===== src/rtl/div_pkg.sv =====
// Shared types and helpers for the iterative divider.
// Optional divide-by-zero early-out lives in div_iter under DIV_DBZ_EN.
package div_pkg;

    localparam int unsigned DIV_WIDTH = 32;
    localparam int unsigned DIV_CNT_W = $clog2(DIV_WIDTH);
    // Widest operand the packing helper supports.
    localparam int unsigned DIV_MAX_W = 64;

    typedef logic [1:0] div_state_t;
    localparam div_state_t ST_IDLE = 2'd0;
    localparam div_state_t ST_CALC = 2'd1;
    localparam div_state_t ST_FIX  = 2'd2;

    // HI = remainder, LO = quotient; w is the real operand width.
    function automatic logic [2*DIV_MAX_W-1:0] div_pack_hilo(
        input logic [DIV_MAX_W-1:0] rem,
        input logic [DIV_MAX_W-1:0] quo,
        input int unsigned          w
    );
        return ({{DIV_MAX_W{1'b0}}, rem} << w) | {{DIV_MAX_W{1'b0}}, quo};
    endfunction

endpackage


===== src/rtl/div_step.sv =====
// One combinational restoring-division step: shift in a dividend bit,
// subtract the divisor if it fits, emit the quotient bit.
module div_step
    import div_pkg::*;
#(
    parameter int unsigned WIDTH = DIV_WIDTH
) (
    input  logic [WIDTH-1:0] rem_i,
    input  logic             bit_i,
    input  logic [WIDTH-1:0] divisor_i,
    output logic [WIDTH-1:0] rem_o,
    output logic             quo_bit_o
);

    logic [WIDTH:0]   shifted;
    logic [WIDTH-1:0] diff;

    always_comb begin
        shifted   = {rem_i, bit_i};
        // When the divisor fits, the true difference is below the divisor,
        // so the low WIDTH bits of the subtraction are exact.
        diff      = shifted[WIDTH-1:0] - divisor_i;
        quo_bit_o = (shifted >= {1'b0, divisor_i});
        rem_o     = quo_bit_o ? diff : shifted[WIDTH-1:0];
    end

endmodule


===== src/rtl/div_iter.sv =====
// Iterative restoring DIV/DIVU unit, one quotient bit per cycle, HI/LO output.
// Define DIV_DBZ_EN for the zero-divisor early-out and the dbz flag.
module div_iter
    import div_pkg::*;
#(
    parameter int unsigned WIDTH = DIV_WIDTH
) (
    input  logic                 clk,
    input  logic                 rst_n,
    input  logic                 start,
    input  logic                 signed_op,
    input  logic [WIDTH-1:0]     dividend,
    input  logic [WIDTH-1:0]     divisor,
    input  logic                 flush,
    output logic                 busy,
    output logic                 stallreq,
    output logic                 done,
    output logic [WIDTH-1:0]     quotient,
    output logic [WIDTH-1:0]     remainder,
    output logic [2*WIDTH-1:0]   hilo
`ifdef DIV_DBZ_EN
    ,
    output logic                 dbz
`endif
);

    localparam int unsigned CntW = $clog2(WIDTH);

    div_state_t       state_q, state_d;
    logic [CntW-1:0]  cnt_q, cnt_d;
    logic [WIDTH-1:0] rem_q, rem_d;
    logic [WIDTH-1:0] dvd_q, dvd_d;       // dividend shifts out, quotient shifts in
    logic [WIDTH-1:0] dvs_q, dvs_d;
    logic [WIDTH-1:0] quo_q, quo_d;
    logic [WIDTH-1:0] res_rem_q, res_rem_d;
    logic             neg_quo_q, neg_quo_d;
    logic             neg_rem_q, neg_rem_d;
    logic             done_q, done_d;
`ifdef DIV_DBZ_EN
    logic             zdiv_q, zdiv_d;
    logic             dbz_q, dbz_d;
`endif

    logic             a_neg, b_neg;
    logic [WIDTH-1:0] a_abs, b_abs;
    logic [WIDTH-1:0] step_rem;
    logic             step_bit;

    assign a_neg = signed_op & dividend[WIDTH-1];
    assign b_neg = signed_op & divisor[WIDTH-1];
    assign a_abs = a_neg ? (~dividend + 1'b1) : dividend;
    assign b_abs = b_neg ? (~divisor + 1'b1) : divisor;

    div_step #(
        .WIDTH(WIDTH)
    ) u_step (
        .rem_i    (rem_q),
        .bit_i    (dvd_q[WIDTH-1]),
        .divisor_i(dvs_q),
        .rem_o    (step_rem),
        .quo_bit_o(step_bit)
    );

    always_comb begin
        state_d   = state_q;
        cnt_d     = cnt_q;
        rem_d     = rem_q;
        dvd_d     = dvd_q;
        dvs_d     = dvs_q;
        quo_d     = quo_q;
        res_rem_d = res_rem_q;
        neg_quo_d = neg_quo_q;
        neg_rem_d = neg_rem_q;
        done_d    = 1'b0;
`ifdef DIV_DBZ_EN
        zdiv_d    = zdiv_q;
        dbz_d     = dbz_q;
`endif
        case (state_q)
            ST_IDLE: begin
                if (start && !flush) begin
                    dvs_d     = b_abs;
                    dvd_d     = a_abs;
                    rem_d     = '0;
                    neg_quo_d = a_neg ^ b_neg;
                    neg_rem_d = a_neg;
                    cnt_d     = '0;
                    state_d   = ST_CALC;
`ifdef DIV_DBZ_EN
                    zdiv_d    = (divisor == '0);
                    if (divisor == '0) begin
                        dvd_d   = dividend;
                        state_d = ST_FIX;
                    end
`endif
                end
            end
            ST_CALC: begin
                if (flush) begin
                    state_d = ST_IDLE;
                end else begin
                    rem_d = step_rem;
                    dvd_d = {dvd_q[WIDTH-2:0], step_bit};
                    cnt_d = cnt_q + 1'b1;
                    if (cnt_q == CntW'(WIDTH - 1)) begin
                        state_d = ST_FIX;
                    end
                end
            end
            ST_FIX: begin
                state_d = ST_IDLE;
                if (!flush) begin
                    quo_d     = neg_quo_q ? (~dvd_q + 1'b1) : dvd_q;
                    res_rem_d = neg_rem_q ? (~rem_q + 1'b1) : rem_q;
                    done_d    = 1'b1;
`ifdef DIV_DBZ_EN
                    dbz_d     = zdiv_q;
                    if (zdiv_q) begin
                        quo_d     = '1;
                        res_rem_d = dvd_q;
                    end
`endif
                end
            end
            default: state_d = ST_IDLE;
        endcase
    end

    always_ff @(posedge clk or negedge rst_n) begin
        if (!rst_n) begin
            state_q   <= ST_IDLE;
            cnt_q     <= '0;
            rem_q     <= '0;
            dvd_q     <= '0;
            dvs_q     <= '0;
            quo_q     <= '0;
            res_rem_q <= '0;
            neg_quo_q <= 1'b0;
            neg_rem_q <= 1'b0;
            done_q    <= 1'b0;
`ifdef DIV_DBZ_EN
            zdiv_q    <= 1'b0;
            dbz_q     <= 1'b0;
`endif
        end else begin
            state_q   <= state_d;
            cnt_q     <= cnt_d;
            rem_q     <= rem_d;
            dvd_q     <= dvd_d;
            dvs_q     <= dvs_d;
            quo_q     <= quo_d;
            res_rem_q <= res_rem_d;
            neg_quo_q <= neg_quo_d;
            neg_rem_q <= neg_rem_d;
            done_q    <= done_d;
`ifdef DIV_DBZ_EN
            zdiv_q    <= zdiv_d;
            dbz_q     <= dbz_d;
`endif
        end
    end

    assign busy      = (state_q == ST_CALC) || (state_q == ST_FIX);
    assign stallreq  = ((state_q == ST_IDLE) && start && !flush) || busy;
    assign done      = done_q;
    assign quotient  = quo_q;
    assign remainder = res_rem_q;
    assign hilo      = (2*WIDTH)'(div_pack_hilo(DIV_MAX_W'(res_rem_q), DIV_MAX_W'(quo_q), WIDTH));
`ifdef DIV_DBZ_EN
    assign dbz       = dbz_q;
`endif

endmodule


===== config.mk =====
export PLATFORM = ihp-sg13g2
export DESIGN_NAME = div_iter
export DESIGN_NICKNAME = d
export VERILOG_FILES = /design/src/rtl/div_pkg.sv /design/src/rtl/div_step.sv /design/src/rtl/div_iter.sv
export SDC_FILE = /design/constraint.sdc
export NUM_CORES = 1
export LEC_CHECK = 0
export ABC_CLOCK_PERIOD_IN_PS = 2029
export BUFFER_PORTS_ARGS = -buffer_cell sg13g2_buf_2
export CORE_ASPECT_RATIO = 0.8
export CORE_MARGIN = 20
export CORE_UTILIZATION = 53
export CTS_BUF_LIST = sg13g2_buf_8 sg13g2_buf_16
export DETAILED_ROUTE_END_ITERATION = 10
export GPL_ROUTABILITY_DRIVEN = 0
export HOLD_SLACK_MARGIN = 0.03
export PLACE_DENSITY = 0.91
export SLEW_MARGIN = 20
export SYNTH_ARGS = -nofsm -noshare
export SYNTH_HDL_FRONTEND = slang
export SYNTH_HIERARCHICAL = 1
export SYNTH_SLANG_ARGS = --single-unit

===== constraint.sdc =====
create_clock -name clk -period 2.03 [get_ports clk]
set_clock_uncertainty 0.05 [all_clocks]
set_input_delay 0.203 -clock clk [delete_from_list [all_inputs] [get_ports clk]]
set_output_delay 0.203 -clock clk [all_outputs]
set_load 0.005 [all_outputs]

==> results of run 1 <==
[worst min-delay path, cell delays in order]
cell	delay, ns
buf_2	0.07
xnor2_1	0.09
o21ai_1	0.05
[layout make-up]
cell class	instances	area (sq um)	area share
Clock buffer	49	1500	0.0560
Clock inverter	10	54.4	0.00203
Inverter	79	432	0.0161
Multi-Input combinational cell	1127	11800	0.439
Sequential cell	170	8340	0.311
Timing Repair Buffer	548	4720	0.176
[flip-flops by register name, indices dropped and copies added (netlist names)]
register   count
dvd_q         32
dvs_q         32
quotient      32
rem_q         32
remainder     32
cnt_q          5
state_q        2
done           1
neg_quo_q      1
neg_rem_q      1
[power by group]
part / internal (W) / total, W / switching [W]
clock: 0.00235 / 0.00347 / 0.00112
sequential: 0.00521 / 0.00562 / 0.000406
combinational: 0.00133 / 0.00309 / 0.00176
[Yosys cell counts (all sizes together)]
cell type / n
buf: 174
nor3: 41
nand4: 21
mux2: 14
nand3b: 10
nand3: 48
nand2b: 36
inv: 79
a22oi: 42
a221oi: 17
a21o: 30
and4: 5
a21oi: 71
nor2b: 37
and2: 21
or2: 27
or4: 9
nor4: 33
xnor2: 92
or3: 13
nor2: 77
and3: 9
nand2: 171
o21ai: 214
dfrbpq: 170
xor2: 89
[logic make-up after synthesis]
family                 Yosys count
multiplexers                    14
AND/OR/NAND/NOR                558
buffers and inverters          253
AO/OA/AOI/OAI                  374
XOR/XNOR                       181
flip-flops                     170
[cell usage in the layout, fill, tap and decap left out, drive strengths merged]
| master | Yosys | final |
|---|---|---|
| and2 | 21 | 21 |
| nand2b | 36 | 36 |
| nand2 | 171 | 171 |
| a221oi | 17 | 17 |
| nand3 | 48 | 48 |
| and4 | 5 | 5 |
| nor3 | 41 | 41 |
| a21oi | 71 | 71 |
| o21ai | 214 | 214 |
| inv | 79 | 89 |
| buf | 174 | 569 |
| or2 | 27 | 27 |
| and3 | 9 | 9 |
| nor4 | 33 | 33 |
| mux2 | 14 | 14 |
| nand3b | 10 | 10 |
| nor2 | 77 | 77 |
| or3 | 13 | 13 |
| a22oi | 42 | 42 |
| nand4 | 21 | 21 |
| xor2 | 89 | 89 |
| xnor2 | 92 | 92 |
| nor2b | 37 | 37 |
| dlygate4sd3 | 0 | 28 |
| dfrbpq | 170 | 170 |
| a21o | 30 | 30 |
| or4 | 9 | 9 |
[how the worst max path moves through the flow]
stage / from / end / slack, ns / cells past startpoint
floorplan: rem_q[12] / rem_q[7] / -0.09 / 17
global placement: rem_q[23] / rem_q[30] / -0.11 / 15
detailed placement: dvs_q[0] / rem_q[27] / -0.25 / 14
CTS: rem_q[7] / rem_q[30] / -0.20 / 15
global route: rem_q[6] / rem_q[24] / -0.51 / 17
finish: rem_q[10] / rem_q[5] / -0.41 / 16
[what timing repair did]
action                                  in CTS  in global routing
gates resized for setup                     19                 12
setup buffers                                9                 11
hold buffers                                27                  1
endpoints found under the setup margin      32                 33
endpoints found under the hold margin       27                  1
pin swaps                                   20                 19
[metrics by stage]
step | TNS, ns | total power, W | setup WS (ns) | area (sq um) | util
3_5_place_dp | -5.40 | 0.00852 | -0.254 | 24500 | 0.607
2_1_floorplan | -1.76 | 0.00754 | -0.0881 | 22100 | -
6_report | -10.93 | 0.0122 | -0.412 | 26800 | 0.664
4_1_cts | -4.85 | 0.0121 | -0.201 | 26700 | 0.661
3_3_place_gp | -2.36 | 0.00837 | -0.114 | 24500 | 0.607
5_1_grt | -14.52 | 0.0126 | -0.514 | 26800 | 0.664
[per-layer routing]
metal   global-route usage  wire length, microns  up-vias
Metal5             0.00149                   415        -
Metal1                   -                     -     6194
Metal4             0.00444                  3790       38
Metal3               0.186                 24200      715
Metal2               0.267                 24900     5809
==> impl_metrics.env, run 1 <==
export IMPL_hp_class="primary input to flop"
export IMPL_synth_seq_area_share=0.377
export IMPL_slowest_delay_ns=0.23
export IMPL_fin_cells=1983
export IMPL_regToRegSetupSlack_ns=-0.41
export IMPL_finalMaxSlewViolations=0
export IMPL_cp_start_kind="flop"
export IMPL_dp_cells=1879
export IMPL_drtIter0Drc=1009
export IMPL_synth_comb_area_leader="simple AND/OR/NAND/NOR gates"
export IMPL_initial_core_util=0.546
export IMPL_syn_area_sq_mm=0.0221
export IMPL_cp_cell_sequence="xor2_1 > nor4_2 > nand3_1 > a221oi_1 > or4_1 > o21ai_1 > buf_2 > buf_2 > nand4_1 > and4_2 > a21o_2 > buf_2 > nand3_1 > xnor2_1 > a22oi_1 > inv_1"
export IMPL_root_buffer="buf_8"
export IMPL_io_buffers=199
export IMPL_final_layout_size_suffix_gt1_frac=0.168
export IMPL_synth_simple_area_share=0.232
export IMPL_path_buf_inv=4
export IMPL_ys_types=39
export IMPL_final_nets=2044
export IMPL_grt_pass1_vias=12085
export IMPL_finalCriticalPeriod_ns=2.44
export IMPL_routed_via_density=6.43
export IMPL_p_per_area_mw_per_mm2=453
export IMPL_peakVddDrop_mv=17.4
export IMPL_clk_latency_ns=0.38
export IMPL_antenna_found_initial=0
export IMPL_slew_headroom=0.846
export IMPL_drc_errors=0
export IMPL_synth_compound_area_frac=0.167
export IMPL_die_area_sq_mm=0.0597
export IMPL_grt_max_degree=17
export IMPL_cts_buffers_inserted=49
export IMPL_taps=0
export IMPL_cts_tree="built"
export IMPL_synth_fp_nets=1619
export IMPL_dpl_hpwl_microns=41900
export IMPL_violations="fanout limit, setup timing"
export IMPL_slowest_stage="nor4_2"
export IMPL_drtPass1Iterations=5
export IMPL_fin_crit_sh=1.20
export IMPL_r2r_start="rem_q[10]"
export IMPL_synth_top_area_cell="dfrbpq_1"
export IMPL_n_fill_cell=1911
export IMPL_grt_overflow_total=0
export IMPL_synth_cells=1550
export IMPL_p_leak_nw=1050
export IMPL_fmax_mhz=410
export IMPL_cp_top_family="simple AND/OR/NAND/NOR gates"
export IMPL_min_path_cells=3
export IMPL_numClockSinks=170
export IMPL_r2r_end="rem_q[5]"
export IMPL_ys_ff_latch=170
export IMPL_grt_pass1_wl_microns=80200
export IMPL_crit_path_max_fanout=6
export IMPL_antenna_cells=0
export IMPL_cp_required_ns=2.23
export IMPL_setup_viol=33
export IMPL_grt_total_usage=0.112
export IMPL_status="finished with violations"
export IMPL_drv_fanout=1
export IMPL_die_h_microns=222
export IMPL_worstHoldEndpoint="dvs_q[27]"
export IMPL_clk_path_buf_depth=3
export IMPL_synthXorXnorAreaFrac=0.119
export IMPL_cts_clk_slew_worst_paths_ns=0.03
export IMPL_drv_cap=0
export IMPL_end_kind="flop"
export IMPL_hold_violations=0
export IMPL_htree_levels=5
export IMPL_syn2layout_area_growth_pct=21.7
export IMPL_synth_area_per_cell_sq_um=14.2
export IMPL_wl_per_cell_microns=26.9
export IMPL_io_pins=200
export IMPL_fin_ws_ns=-0.412
export IMPL_synth_top_area_share=0.377
export IMPL_ant_nets=0
export IMPL_path_class="flop to flop"
export IMPL_cpMostUsedCell="buf_2"
export IMPL_dieWidth_microns=268
export IMPL_hold_slack_ns=0.0347
export IMPL_routed_wirelength_microns=53400
export IMPL_fp_row_count=47
export IMPL_vias=12756
export IMPL_rsz0062_at_grt="true"
export IMPL_critPathArrivalTime_ns=2.64
export IMPL_ys_top_cells_by_area="dfrbpq_1, o21ai_1, xnor2_1, xor2_1, nand2_1"
export IMPL_reg2reg_depth=16
export IMPL_yosysWarnings=4
export IMPL_min_from="divisor[27]"
export IMPL_tightest_slew_ns=0.386
export IMPL_muxShareOfSynthArea=0.0115
export IMPL_coreArea_sq_mm=0.0404
Power figures use the tool's default switching activity.
==> inputs of run 2 (changes only) <==
- ABC_AREA: default -> 1
==> run 2 against run 1 <==
  * Critical path depth grew 23
  * Sequential power up 5.9%
  * The flow still finishes with violations (fanout limit, setup timing)
  * Non-clock buffer count grew 43
  * Clock-buffer cell count is the same
  * Core utilization is 2.9 points higher
  * Critical path type unchanged
  * First-iteration DRC count increased by 61%
  * Cell count rose by 7.1%
  * Final area fell by 0.89%
  * Sequential cell count is the same
==> impl_metrics.env, run 2 <==
export IMPL_status="finished with violations"
export IMPL_violations="fanout limit, setup timing"
export IMPL_synth_most_common_cell="nand2_1"
export IMPL_clk_latency_ns=0.39
export IMPL_coreArea_sq_mm=0.0384
export IMPL_htree_levels=5
export IMPL_drv_fanout=1
export IMPL_synth_seq_area_share=0.402
export IMPL_path_class="flop to flop"
export IMPL_final_layout_size_suffix_gt1_frac=0.199
export IMPL_root_buffer="buf_8"
export IMPL_grt_total_usage=0.133
export IMPL_grt_pass1_vias=12688
export IMPL_drv_cap=0
export IMPL_setup_tns_ns=-51.67
export IMPL_io_buffers=199
export IMPL_cts_tree="built"
export IMPL_grt_max_degree=17
export IMPL_routed_wirelength_microns=67900
export IMPL_cp_start_kind="flop"
export IMPL_final_cell_mix="buf_1, nand2_1, buf_2, inv_1, nor2_1"
export IMPL_final_nets=2185
export IMPL_syn2layout_area_growth_pct=28.4
export IMPL_die_area_sq_mm=0.0566
export IMPL_final_area_sq_mm=0.0266
export IMPL_antenna_found_initial=0
export IMPL_ant_nets=0
export IMPL_hp_class="primary input to flop"
export IMPL_routed_via_density=6.97
export IMPL_numClockSinks=170
export IMPL_synth_top_area_share=0.402
export IMPL_cpMostUsedCell="nand2_2"
export IMPL_fin_cells=2124
export IMPL_synth_area_per_cell_sq_um=12.9
export IMPL_synth_main_ff_cell="dfrbpq_1"
export IMPL_taps=0
export IMPL_slowest_stage="nand3_1"
export IMPL_drtPass1Iterations=5
export IMPL_die_h_microns=217
export IMPL_ys_ff_latch=170
export IMPL_crit_path_max_fanout=8
export IMPL_initial_core_util=0.540
export IMPL_drtIter0Drc=1622
export IMPL_placed_area_sq_mm=0.0233
export IMPL_slowest_delay_ns=0.23
export IMPL_finalMaxSlewViolations=0
export IMPL_grt_pass1_wl_microns=89300
export IMPL_layout_commonest_cell="buf_1"
export IMPL_critPathArrivalTime_ns=3.79
export IMPL_cp_required_ns=2.22
export IMPL_synth_fp_nets=1671
export IMPL_pre_cts_ws_ns=-0.687
export IMPL_cts_clk_slew_worst_paths_ns=0.04
export IMPL_antenna_cells=0
export IMPL_rsz0062_at_grt="true"
export IMPL_peakVddDrop_mv=11.6
export IMPL_dpl_hpwl_microns=38300
export IMPL_p_per_area_mw_per_mm2=629
export IMPL_ys_top_cells_by_area="dfrbpq_1, nand2_1, o21ai_1, a21oi_1, nor2_1"
export IMPL_syn_area_sq_mm=0.0207
export IMPL_synth_cells=1602
export IMPL_regToRegSetupSlack_ns=-1.57
export IMPL_p_leak_nw=985
export IMPL_dieWidth_microns=261
export IMPL_dp_cells=1926
export IMPL_fmax_mhz=278
export IMPL_setup_viol=61
export IMPL_slew_headroom=0.862
export IMPL_hold_violations=0
export IMPL_power_w=0.0167
export IMPL_io_pins=200
export IMPL_cts_buffers_inserted=49
export IMPL_fin_crit_sh=1.77
export IMPL_fp_row_count=46
export IMPL_drc_errors=0
export IMPL_yosys_top_cells_count="nand2_1, nor2_1, inv_1"
export IMPL_grt_overflow_total=0
export IMPL_synth_top_area_cell="dfrbpq_1"
export IMPL_finalCriticalPeriod_ns=3.60
export IMPL_end_kind="flop"
export IMPL_ys_types=30
export IMPL_clk_path_buf_depth=3
export IMPL_tightest_slew_ns=0.346
export IMPL_yosysWarnings=4
export IMPL_wl_per_cell_microns=32.0
export IMPL_fin_ws_ns=-1.57
export IMPL_vias=14808
[run 2: per-stage QoR]
stage	hold slack [ns]	utilization
after global routing	0.0475	0.693
after global placement	0.222	0.607
after detailed placement	0.250	0.607
after CTS	0.0305	0.679
final	0.0429	0.693
after floorplan	0.212	-
[run 2: path summary, 6_finish.rpt]
kind	cells after the start	endpoint	start
setup / recovery	39	rem_q[12]	rem_q[0]
hold / removal	4	dvs_q[30]	divisor[30]
setup reg to reg	39	rem_q[12]	rem_q[0]
hold reg to reg	2	remainder[29]	remainder[29]
max in group asynchronous	4	rem_q[12]	rst_n
min in group asynchronous	1	dvd_q[12]	rst_n
[run 2: critical path, delay by kind of cell, from the launching register on]
family,cells,cell delay (ns)
AOI/OAI and AO/OA,4,0.47
buffers and inverters,5,0.43
DFF,1,0.22
and+or+nand+nor,30,2.27
[run 2: timing repair]
item	CTS	global route
hold buffers	17	1
setup buffers	90	48
pin swaps	25	33
endpoints found under the hold margin	17	1
setup endpoints to repair	47	67
resized for setup	42	59
[run 2: routing by layer]
layer   routed length, microns  vias up  track usage
Metal1                       -     6237            -
Metal2                   28100     6733        0.335
Metal3                   27200     1751        0.195
Metal4                   12000       87       0.0182
Metal5                     636        -     0.000241
[run 2: cell type report]
type                            count  area (sq um)
Fill cell                        1556         11800
Sequential cell                   170          8340
Clock buffer                       49          1500
Multi-Input combinational cell   1124         10400
Timing Repair Buffer              591          5290
Inverter                          180          1000
Clock inverter                     10          54.4
[run 2: cell families (layout without fill, tap and decap cells)]
kind of cell,after synthesis,in the layout,share of synthesized area
AO/OA/AOI/OAI,325,325,0.144
XOR/XNOR,107,107,0.0750
buffers and inverters,308,830,0.102
flip-flops,170,170,0.402
AND/OR/NAND/NOR,692,692,0.276
[run 2: where the power goes]
| part | total, W | internal [W] | switching, W |
|---|---|---|---|
| combinational | 0.00725 | 0.00302 | 0.00423 |
| sequential | 0.00595 | 0.00543 | 0.000523 |
| clock | 0.00354 | 0.00235 | 0.00119 |
| total | 0.0167 | 0.0108 | 0.00595 |
==> inputs of run 3 (changes only) <==
- BUFFER_PORTS_ARGS: -buffer_cell sg13g2_buf_2 -> default
- CORE_UTILIZATION: 53 -> 58
- DONT_BUFFER_PORTS: default -> 1
==> run 3 against run 2 <==
  * First-iteration DRC count rose by 48%
  * Combinational power up 5.1%
  * Sequential power up 2%
  * The run ends with hold timing, fanout limit, setup timing unresolved
  * Worst hold slack worse by 0.15 ns
  * Global-route usage increased by 3.6 points
  * Largest cell class unchanged
  * Core utilization increased by 6.2 points
  * Critical path depth decreased by 2
==> impl_metrics.env, run 3 (synthesized netlist as in run 2, its figures left out) <==
export IMPL_grt_max_degree=171
export IMPL_comb_power_share=0.438
export IMPL_routed_via_density=7.77
export IMPL_setup_tns_ns=-52.77
export IMPL_final_nets=2134
export IMPL_numClockSinks=170
export IMPL_hold_violations=151
export IMPL_p_leak_nw=813
export IMPL_metal4_length_microns=18900
export IMPL_drv_fanout=2
export IMPL_fin_ws_ns=-1.39
export IMPL_grt_overflow_total=0
export IMPL_vias=16111
export IMPL_routed_wirelength_microns=79500
export IMPL_grt_pass1_wl_microns=102000
export IMPL_crit_path_max_fanout=5
export IMPL_coreArea_sq_mm=0.0350
export IMPL_taps=0
export IMPL_wl_per_cell_microns=38.3
export IMPL_final_layout_size_suffix_gt1_frac=0.116
export IMPL_cts_buffers_inserted=49
export IMPL_antenna_cells=0
export IMPL_peakVddDrop_mv=12.9
export IMPL_layout_commonest_cell="buf_1"
export IMPL_clk_path_buf_depth=3
export IMPL_dpl_hpwl_microns=33300
export IMPL_internal_power_w=0.0109
export IMPL_top_layer="Metal5"
export IMPL_setup_viol=69
export IMPL_switching_power_w=0.00655
export IMPL_violations="hold timing, fanout limit, setup timing"
export IMPL_htree_levels=5
export IMPL_clk_latency_ns=0.40
export IMPL_p_per_area_mw_per_mm2=658
export IMPL_drc_errors=0
export IMPL_initial_core_util=0.591
export IMPL_wl_metal2_microns=29100
export IMPL_pwr_share_clk=0.215
export IMPL_fmax_mhz=293
export IMPL_root_buffer="buf_8"
export IMPL_drtPass1Iterations=8
export IMPL_slowest_delay_ns=0.20
export IMPL_cp_required_ns=2.22
export IMPL_slowest_stage="dfrbpq_2"
export IMPL_fp_row_count=44
export IMPL_finalCriticalPeriod_ns=3.42
export IMPL_cts_clk_slew_worst_paths_ns=0.04
export IMPL_power_w=0.0174
export IMPL_syn2layout_area_growth_pct=27.7
export IMPL_path_class="flop to flop"
export IMPL_slew_headroom=0.791
export IMPL_die_area_sq_mm=0.0525
export IMPL_grt_pass1_vias=13661
export IMPL_cp_start_kind="flop"
export IMPL_die_h_microns=209
export IMPL_cts_tree="built"
export IMPL_io_pins=200
export IMPL_hp_class="primary input to async pin"
export IMPL_drv_cap=0
export IMPL_pwr_share_seq=0.347
export IMPL_cpMostUsedCell="nand2_2"
export IMPL_io_buffers=0
export IMPL_ant_nets=0
export IMPL_dieWidth_microns=251
export IMPL_dr_wl_metal3_microns=30000
export IMPL_rsz0062_at_grt="true"
export IMPL_antenna_found_initial=0
export IMPL_switching_share=0.376
export IMPL_drtIter0Drc=2404
export IMPL_final_cell_mix="buf_1, nand2_1, inv_1, dfrbpq_1, nor2_1"
export IMPL_hold_slack_ns=-0.103
export IMPL_regToRegSetupSlack_ns=-1.39
export IMPL_fin_crit_sh=1.68
export IMPL_status="finished with violations"
export IMPL_tightest_slew_ns=0.524
export IMPL_finalMaxSlewViolations=0
export IMPL_end_kind="flop"
export IMPL_grt_total_usage=0.169
export IMPL_critPathArrivalTime_ns=3.61
run 3: cell count changes in the layout (fill, tap and decap cells not counted), sizes merged:
| cell | delta |
|---|---|
| buf | -101 |
| dlygate4sd3 | +50 |
run 3: through the flow:
step	utilization	area [sq um]	instances	setup slack, ns
4_1_cts	0.737	25800	2040	-0.641
2_1_floorplan	-	20700	1602	-0.449
3_3_place_gp	0.607	21300	1688	-0.504
5_1_grt	0.755	26500	2073	-1.47
3_5_place_dp	0.607	21300	1688	-0.652
6_report	0.755	26500	2073	-1.39
run 3: routing by layer:
metal   GRT usage  vias to the layer above
Metal5   0.000266                        -
Metal4     0.0651                      297
Metal3      0.235                     2408
Metal2      0.399                     7250
Metal1          -                     6156
run 3: what timing repair did:
item | 4_1_cts | 5_1_grt
hold endpoints to repair | 177 | 19
setup endpoints to repair | 45 | 78
resized for setup | 36 | 90
pin swaps | 28 | 66
hold buffers | 68 | 1
setup buffers | 227 | 88
run 3: worst paths after layout:
path | cells after the start | to | from
hold / removal | 0 | dvd_q[14] | rst_n
max in group asynchronous | 1 | remainder[27] | rst_n
min in group clk | 4 | dvd_q[9] | dividend[9]
setup reg to reg | 37 | rem_q[22] | dvs_q[2]
hold reg to reg | 2 | quotient[12] | quotient[12]
setup / recovery | 37 | rem_q[22] | dvs_q[2]
run 3: power by group through the flow:
stage / clock network [W] / logic, W / registers, W
after floorplan: 0 / 0.00366 / 0.00576
after global placement: 0 / 0.00455 / 0.00586
after detailed placement: 0 / 0.00476 / 0.00589
after CTS: 0.00346 / 0.00566 / 0.00588
after global routing: 0.00383 / 0.00783 / 0.00607
final: 0.00374 / 0.00762 / 0.00604
run 3: final cells by class:
type / instances / area, sq um
fillers: 1146 / 8590
flip-flops and latches: 170 / 8340
clock buffers: 49 / 1500
inverters: 180 / 1000
multi-input cells: 1124 / 10500
clock inverters: 10 / 54.4
repair buffers: 540 / 5040
run 3: critical path, delay by kind of cell (launching register included):
family	cells	cell delay (ns)
and+or+nand+nor	30	2.35
AOI/OAI and AO/OA	3	0.27
buffers and inverters	4	0.37
DFF	1	0.20
